`src/rtl/regfile_access_arbiter.sv`:
```
// Access sequencer for a small register file: clears every register after reset,
// then serves two requesters one operation at a time with round-robin arbitration.
//
// state   | meaning
// INIT    | clearing sweep, one register per cycle, no requests accepted
// IDLE    | waiting for a request; grant and accept in the same cycle
// ISSUE   | drive read addresses, write strobe for write ops
// CAPTURE | sample read data, pulse completion for the granted requester
module regfile_access_arbiter #(
  parameter int DATA_W = 8,
  parameter int ADDR_W = 2
) (
  input  logic              clk,
  input  logic              reset,
  input  logic              req0_valid,
  output logic              req0_ready,
  input  logic              req0_we,
  input  logic [ADDR_W-1:0] req0_ra1,
  input  logic [ADDR_W-1:0] req0_ra2,
  input  logic [ADDR_W-1:0] req0_wa,
  input  logic [DATA_W-1:0] req0_wd,
  input  logic              req1_valid,
  output logic              req1_ready,
  input  logic              req1_we,
  input  logic [ADDR_W-1:0] req1_ra1,
  input  logic [ADDR_W-1:0] req1_ra2,
  input  logic [ADDR_W-1:0] req1_wa,
  input  logic [DATA_W-1:0] req1_wd,
  output logic              rsp0_valid,
  output logic              rsp1_valid,
  output logic [DATA_W-1:0] rsp_rd1,
  output logic [DATA_W-1:0] rsp_rd2,
  output logic              init_done,
  output logic [ADDR_W-1:0] rf_read_reg1,
  output logic [ADDR_W-1:0] rf_read_reg2,
  output logic              rf_write,
  output logic [ADDR_W-1:0] rf_write_reg,
  output logic [DATA_W-1:0] rf_write_data,
  input  logic [DATA_W-1:0] rf_read_data1,
  input  logic [DATA_W-1:0] rf_read_data2
);

  typedef enum logic [1:0] {INIT, IDLE, ISSUE, CAPTURE} state_t;

  localparam logic [ADDR_W-1:0] LAST_REG = '1;

  state_t state, nextState;

  logic [ADDR_W-1:0] initCnt;
  logic              lastGrant;
  logic              grantId;
  logic              opWe;
  logic [ADDR_W-1:0] opRa1, opRa2, opWa;
  logic [DATA_W-1:0] opWd;

  // Last values driven to the register file, held while it is not being used
  logic [ADDR_W-1:0] heldRa1, heldRa2, heldWa;
  logic [DATA_W-1:0] heldWd;

  always_ff @(posedge clk or posedge reset) begin
    if (reset) state <= INIT;
    else       state <= nextState;
  end

  always_comb begin
    nextState     = state;
    req0_ready    = 1'b0;
    req1_ready    = 1'b0;
    rsp0_valid    = 1'b0;
    rsp1_valid    = 1'b0;
    rf_write      = 1'b0;
    rf_write_reg  = heldWa;
    rf_write_data = heldWd;
    rf_read_reg1  = heldRa1;
    rf_read_reg2  = heldRa2;
    // Reset forces every output low even though state is already INIT
    if (!reset) begin
      unique case (state)
        INIT: begin
          rf_write      = 1'b1;
          rf_write_reg  = initCnt;
          rf_write_data = '0;
          if (initCnt == LAST_REG) nextState = IDLE;
        end
        IDLE: begin
          if (req0_valid && req1_valid) begin
            req0_ready = lastGrant;
            req1_ready = !lastGrant;
          end else begin
            req0_ready = req0_valid;
            req1_ready = req1_valid;
          end
          if (req0_valid || req1_valid) nextState = ISSUE;
        end
        ISSUE: begin
          rf_read_reg1 = opRa1;
          rf_read_reg2 = opRa2;
          if (opWe) begin
            rf_write      = 1'b1;
            rf_write_reg  = opWa;
            rf_write_data = opWd;
          end
          nextState = CAPTURE;
        end
        CAPTURE: begin
          rf_read_reg1 = opRa1;
          rf_read_reg2 = opRa2;
          rsp0_valid   = !grantId;
          rsp1_valid   = grantId;
          nextState    = IDLE;
        end
        default: nextState = INIT;
      endcase
    end
  end

  always_ff @(posedge clk or posedge reset) begin
    if (reset) begin
      initCnt   <= '0;
      init_done <= 1'b0;
      lastGrant <= 1'b1;
      grantId   <= 1'b0;
      opWe      <= 1'b0;
      opRa1     <= '0;
      opRa2     <= '0;
      opWa      <= '0;
      opWd      <= '0;
      rsp_rd1   <= '0;
      rsp_rd2   <= '0;
      heldRa1   <= '0;
      heldRa2   <= '0;
      heldWa    <= '0;
      heldWd    <= '0;
    end else begin
      heldRa1 <= rf_read_reg1;
      heldRa2 <= rf_read_reg2;
      heldWa  <= rf_write_reg;
      heldWd  <= rf_write_data;
      if (state == INIT) begin
        initCnt <= initCnt + 1'b1;
        if (initCnt == LAST_REG) init_done <= 1'b1;
      end
      if (req0_ready || req1_ready) begin
        grantId   <= req1_ready;
        lastGrant <= req1_ready;
        opWe      <= req1_ready ? req1_we  : req0_we;
        opRa1     <= req1_ready ? req1_ra1 : req0_ra1;
        opRa2     <= req1_ready ? req1_ra2 : req0_ra2;
        opWa      <= req1_ready ? req1_wa  : req0_wa;
        opWd      <= req1_ready ? req1_wd  : req0_wd;
      end
      if (state == CAPTURE && !opWe) begin
        rsp_rd1 <= rf_read_data1;
        rsp_rd2 <= rf_read_data2;
      end
    end
  end

endmodule

```
`config.mk`:
```
export PLATFORM = ihp-sg13g2
export DESIGN_NAME = regfile_access_arbiter
export DESIGN_NICKNAME = d
export VERILOG_FILES = /design/src/rtl/regfile_access_arbiter.sv
export SDC_FILE = /design/constraint.sdc
export NUM_CORES = 1
export LEC_CHECK = 0
export ABC_AREA = 1
export BUFFER_PORTS_ARGS = -buffer_cell sg13g2_buf_2
export CORE_MARGIN = 22
export CORE_UTILIZATION = 41
export DETAILED_ROUTE_END_ITERATION = 10
export PLACE_DENSITY_LB_ADDON = 0.2
export SYNTH_ARGS = -nofsm -noshare
export SYNTH_HDL_FRONTEND = slang
export SYNTH_SLANG_ARGS = --single-unit
```
`constraint.sdc`:
```
create_clock -name clk -period 2.2 [get_ports clk]
set_input_delay 0.11 -clock clk [delete_from_list [all_inputs] [get_ports clk]]
set_output_delay 0.11 -clock clk [all_outputs]
set_load 0.01 [all_outputs]
```
==> impl_results.md, run 1 <==
- Hold buffer count at cts: 0
- RSZ-0062 raised after global routing: no
- DP Wirelength: 7.262 mm
- Die Y: 149.9 um
- Final setup TNS: 0 ns
- Hold_ws: 0.06856 ns
- Overall power: 3262 uW
- MaxCap Viol Count: 0
- Vias: 2,006
- Internal power: 2447 uW
- Die area: 22,470 um^2
- Post-route ant nets: 0
- Crit Path Category: register to output pin
- Synth Warn #: 1
- Switching fraction of total power: 24.99%
- Mux share of post-synthesis cell area: 7.890%
- DR vias/cell: 5.378
- Area of the multi-input gates: 1660 um^2
- CP Capture Type: output pin
- Mapped Cells: 264
- Pwr dens: 600.0 nW/um^2
- Commonest non-fill, non-tap cells in the layout: buf_2 (85), nand2_1 (76), dfrbpq_1 (52), nand3_1 (41), inv_1 (25)
- Placed Area: 5285 um^2
- Setup Buffers After CTS: 0
- DRT Metal2 WL: 3.953 mm
- Core area: 10,780 um^2
- GP Congestion: 0.5400
- First-pass GRT wire length: 13.64 mm
- Die width: 149.9 um
- Clock root cell: buf_4
- Crit-path max FO: 8
- Num CTS Buffers: 9
- Wire length on Metal3: 4.805 mm
- Simple-gate share of the synthesized area: 24.73%
- Commonest non-fill, non-tap cell in the layout: buf_2
- Clk slew on worst S/H paths: 0.05 ns
- Worst hold path type: input pin to register
- Initial antenna violation count: 0
- Setup skew after layout: 0.003139 ns
- WL per Instance: 23.75 um
- Largest family of logic cells by synthesized area: simple AND/OR/NAND/NOR gates
- N_diodes: 0
- DR DRC count: 0
- Avg Cell Area, Syn: 17.42 um^2
- Grt total ovfl: 0
- Tapcell count: 0
- XOR/XNOR Fraction of Synth Area: 0.3156%
- Comb power frac: 28.8%
- Non-Filler Instances: 373
- Clk network pwr share: 10.8%
- Min Clock Period, post-route: 1.507 ns
- Metal4 wire length: 101 um
- Synthesized cell area: 4600 um^2
- Sequential share of power: 60.4%
- CTS Buffer Depth: 2
- DR pass1 iterations: 4
- Number of distinct library cells after synthesis: 21
- Initial DRC count: 61
- # rows: 27
- Post-Place Cells: 360
- Number of fill cells: 662
- Number of synthesized register bits: 52
- Pin count of the biggest net entering global routing: 9
- Final hold vios: 0
- Register area share after synthesis: 55.38%
- Worst-margin pin slew: 0.2765 ns
- Status: finished, final reports clean
- Input/output buffers: 85
- Vias in the first global route: 2,337
- Endpoints failing setup: 0
- H-tree Lvls: 3
- Fin crit share: 68.51%
- Initial core utilization: 42.68%
- Layout overhead on the synthesized area: 18.22%
- Share of cells above drive strength 1: 27.61%
- Compound-Gate Fraction of Synth Area: 3.156%
- Crit path launch type: register
- Syn nets: 314
- Net count reported at finish: 421
- FF+latch area: 2547 um^2
- Pins over their fanout limit: 0
- Finished Cell Area: 5438 um^2
- Sw power: 815.1 uW
- VDD IR max: 4299 uV
- Leakage: 0.3555 uW
- Routed wire length: 8.860 mm
- Worst-Skew Late Latency: 0.23 ns
- I/O Pins: 86
- GRT Total Usage: 5.506%
- Max Fclk: 663.5 MHz
- Slew headroom: 88.97%
- Worst EP required: 2.09 ns
- Sink Count: 52
- CTS tree: built
- Resized cells post-CTS: 0
- Slew Limit Fails: 0
- Crit path DAT: 1.40 ns
-- synthesized netlist by cell type --
| cell | n | area (um^2) |
|---|---|---|
| nand3_1 | 41 | 372.0 |
| buf_4 | 4 | 58.06 |
| a21oi_1 | 2 | 18.14 |
| inv_8 | 1 | 18.14 |
| or2_1 | 2 | 18.14 |
| nor2_1 | 6 | 43.55 |
| inv_1 | 21 | 114.3 |
| xnor2_1 | 1 | 14.52 |
| nand4_1 | 1 | 10.89 |
| buf_16 | 1 | 45.36 |
| nor2b_1 | 2 | 18.14 |
| nand2b_1 | 2 | 18.14 |
| nand2_2 | 4 | 43.55 |
| dfrbpq_1 | 52 | 2547 |
| nand2_1 | 76 | 551.6 |
| nor2_2 | 4 | 43.55 |
| mux2_1 | 20 | 362.9 |
| o21ai_1 | 14 | 127.0 |
| buf_8 | 6 | 141.5 |
| nor3_1 | 2 | 18.14 |
| buf_1 | 2 | 14.52 |
-- registers in the layout, indices dropped and copies added (netlist names) --
signal,count
opWd,8
initCnt,2
rsp_rd2,8
lastGrant,1
heldWa,2
grantId,1
opWe,1
init_done,1
opWa,2
heldRa1,2
state,2
opRa1,2
heldRa2,2
rsp_rd1,8
heldWd,8
opRa2,2
-- stage by stage --
step | util (%) | worst slack [ns]
after global placement | 49.04 | 0.8693
after floorplan | - | 0.4392
after detailed placement | 49.04 | 0.8508
after global routing | 50.45 | 0.5270
final | 50.45 | 0.6928
after CTS | 50.45 | 0.6718
-- power groups by stage --
stage | sequential (uW) | clock, uW | combinational, uW
floorplan | 1990 | 0 | 654
global placement | 1990 | 0 | 950
detailed placement | 1990 | 0 | 957
CTS | 1980 | 362 | 966
global route | 2000 | 398 | 1060
finish | 1970 | 354 | 939
-- area by class of cell --
type | instances | share of cell area, %
clock buffer | 9 | 2.402
sequential | 52 | 46.85
inverter | 22 | 2.436
clock inverter | 4 | 0.4004
timing repair buffer | 109 | 17.38
multi-input combinational | 177 | 30.53
-- kinds of logic (layout without fill, tap and decap cells) --
| family | after synthesis | after routing |
|---|---|---|
| and+or+nand+nor | 140 | 140 |
| DFF | 52 | 52 |
| buffers and inverters | 35 | 144 |
| muxes | 20 | 20 |
| AOI/OAI and AO/OA | 16 | 16 |
| xor gates and xnor gates | 1 | 1 |
-- path summary, 6_finish.rpt --
| path | startpoint | to | slack, ns | cells past startpoint |
|---|---|---|---|---|
| worst max-delay path | state[0] | rf_write_data[4] | 0.69 | 6 |
| worst min-delay path | rf_read_data1[1] | rsp_rd1[1] | 0.07 | 2 |
| worst max register to register | state[0] | opRa1[1] | 0.87 | 10 |
| worst min register to register | opRa2[1] | opRa2[1] | 0.30 | 2 |
| max in group asynchronous | reset | opWd[0] | 1.13 | 6 |
| min in group asynchronous | reset | heldWa[1] | 0.31 | 3 |
-- routing by layer --
metal / track usage [%] / part of all wire (%) / vias up
Metal1: - / - / 1110
Metal2: 11.64 / 45 / 880
Metal3: 10.46 / 54 / 16
Metal4: 0 / 1.1 / 0
Metal5: 0 / 0 / -
-- worst max-delay path, cell delays in order (launching register included) --
cell and delay, ns:
dfrbpq_1 0.23, buf_1 0.19, nor2_1 0.15, nor2b_1 0.16
buf_1 0.20, o21ai_1 0.12, buf_2 0.11
No activity file was read; power rests on OpenSTA's default activity.
==> run 2: changes to the inputs <==
==> constraint.sdc (replaced) <==
create_clock -name clk -period 1.4 [get_ports clk]
set_input_delay 0.07 -clock clk [delete_from_list [all_inputs] [get_ports clk]]
set_output_delay 0.07 -clock clk [all_outputs]
set_load 0.01 [all_outputs]
==> impl_results.md, run 2 (synthesis gave the netlist of run 1 again) <==
- Input/output buffers: 85 (unchanged)
- Core area: 10,780 um^2 (unchanged)
- GRT Total Usage: 5.397% (-0.11 points)
- Leakage: 0.3588 uW (+0.94%)
- Min Clock Period, post-route: 1.246 ns
- Worst EP required: 1.33 ns (-0.76 ns)
- Sink Count: 52 (unchanged)
- Die width: 149.9 um (unchanged)
- Initial core utilization: 42.68% (unchanged)
- # rows: 27 (unchanged)
- Max Fclk: 802.4 MHz
- Commonest non-fill, non-tap cells in the layout: buf_2 (86), nand2_1 (76), dfrbpq_1 (51), nand3_1 (41)
- Tapcell count: 0 (unchanged)
- Share of cells above drive strength 1: 28.72% (+1.1 points)
- Post-Place Cells: 363 (+0.83%)
- Post-route ant nets: 0 (unchanged)
- Crit Path Category: register to output pin
- Clk slew on worst S/H paths: 0.05 ns (about the same)
- Num CTS Buffers: 9 (unchanged)
- Final setup TNS: 0 ns (unchanged)
- Status: finished, final reports clean
- Net count reported at finish: 424 (+0.71%)
- Setup skew after layout: 0.004093 ns (+0.0009545 ns)
- Initial antenna violation count: 0 (unchanged)
- Die Y: 149.9 um (unchanged)
- Clock root cell: buf_4
- Clk network pwr share: 10.8% (about the same)
- Crit path DAT: 1.18 ns (-0.22 ns)
- Worst slack at placement: 0.2227 ns (-0.6282 ns)
- RSZ-0062 raised after global routing: no
- Final worst-path setup slack: 0.1538 ns (-0.5390 ns)
- Sw power: 1278 uW (+57%)
- Pins over their fanout limit: 0 (unchanged)
- Grt total ovfl: 0 (unchanged)
- Slew Limit Fails: 0 (unchanged)
- Worst hold path type: input pin to register
- Switching fraction of total power: 24.86% (-0.12 points)
- CTS Buffer Depth: 2 (unchanged)
- Comb power frac: 28.9% (about the same)
- Vias in the first global route: 2,214 (-5.3%)
- Sequential share of power: 60.3% (about the same)
- Routed wire length: 8.844 mm (-0.18%)
- Final hold vios: 0 (unchanged)
- Fin crit share: 89.01%
- Crit path launch type: register
- DR vias/cell: 5.314 (-1.2%)
- H-tree Lvls: 3 (unchanged)
- Slew headroom: 90.11% (+1.1 points)
- Commonest non-fill, non-tap cell in the layout: buf_2
- GP Congestion: 0.5608 (+3.9%)
- Pin count of the biggest net entering global routing: 9 (unchanged)
- Non-Filler Instances: 376 (+0.80%)
- DR pass1 iterations: 4 (unchanged)
- Die area: 22,470 um^2 (unchanged)
- Layout overhead on the synthesized area: 19.13%
- WL per Instance: 23.52 um (-0.98%)
- Initial DRC count: 73 (+20%)
- Pwr dens: 938.2 nW/um^2 (+56%)
- DR DRC count: 0 (unchanged)
- VDD IR max: 6858 uV (+60%)
- Vias: 1,998 (-0.40%)
- Worst-margin pin slew: 0.2479 ns (-0.02863 ns)
- Endpoints failing setup: 0 (unchanged)
- DP Wirelength: 7.396 mm (+1.8%)
- Worst-Skew Late Latency: 0.23 ns (about the same)
- I/O Pins: 86 (unchanged)
- CP Capture Type: output pin
- Setup Buffers After CTS: 0 (unchanged)
- Internal power: 3862 uW (+58%)
- MaxCap Viol Count: 0 (unchanged)
- First-pass GRT wire length: 13.42 mm (-1.6%)
- Crit-path max FO: 8 (unchanged)
- CTS tree: built
- N_diodes: 0 (unchanged)
-- run 2: power groups by stage --
stage / Clock (uW) / Combinational, uW / Sequential [uW]
floorplan: 0 / 1030 / 3120
global placement: 0 / 1490 / 3130
detailed placement: 0 / 1500 / 3130
CTS: 572 / 1510 / 3110
global route: 615 / 1650 / 3150
finish: 554 / 1480 / 3100
-- run 2: final timing paths --
kind	slack [ns]	endpoint	start	cells after the start
worst max-delay path	0.15	rf_write_data[3]	state[0]	6
worst min-delay path	0.03	rsp_rd1[2]	rf_read_data1[2]	2
worst max register to register	0.26	opWd[6]	state[0]	8
worst min register to register	0.30	opWd[6]	opWd[6]	2
max in group asynchronous	0.58	opWd[0]	reset	5
min in group asynchronous	0.17	init_done	reset	2
-- run 2: per-layer routing --
metal	share of wire, %	vias up	track usage, %	wire [um]
Metal1	-	1120	-	-
Metal2	47	868	12.08	4137
Metal3	53	10	9.744	4658
Metal4	0.53	0	0	47
Metal5	0	-	0	0
-- run 2: cell type report --
| class | count | area, um^2 |
|---|---|---|
| multi-input cells | 177 | 1660 |
| clock buffers | 9 | 130.6 |
| flip-flops and latches | 52 | 2549 |
| clock inverters | 4 | 21.77 |
| repair buffers | 112 | 983.4 |
| inverters | 22 | 134.3 |
| fillers | 638 | 5298 |
-- run 2: per-stage QoR --
stage	power, uW	hold slack [ns]	area (um^2)	utilization, %
finish	5141	0.02739	5479	50.84
detailed placement	4636	0.2645	5316	49.33
CTS	5192	0.01801	5470	50.76
global placement	4613	0.2621	5316	49.33
floorplan	4150	0.2012	4601	-
global route	5415	0.01679	5479	50.84
-- run 2: critical path: stages, from the launching register on --
cell      delay [ns]
dfrbpq_2        0.23
buf_2           0.13
nor2_1          0.10
nor2b_1         0.16
buf_4           0.15
o21ai_1         0.08
buf_2           0.10
-- run 2: timing repair --
item / in CTS / in global routing
hold buffers: 0 / 0
hold endpoints to repair: 0 / 0
endpoints found under the setup margin: 1 / 9
gates cloned: 0 / 0
resized for setup: 1 / 3
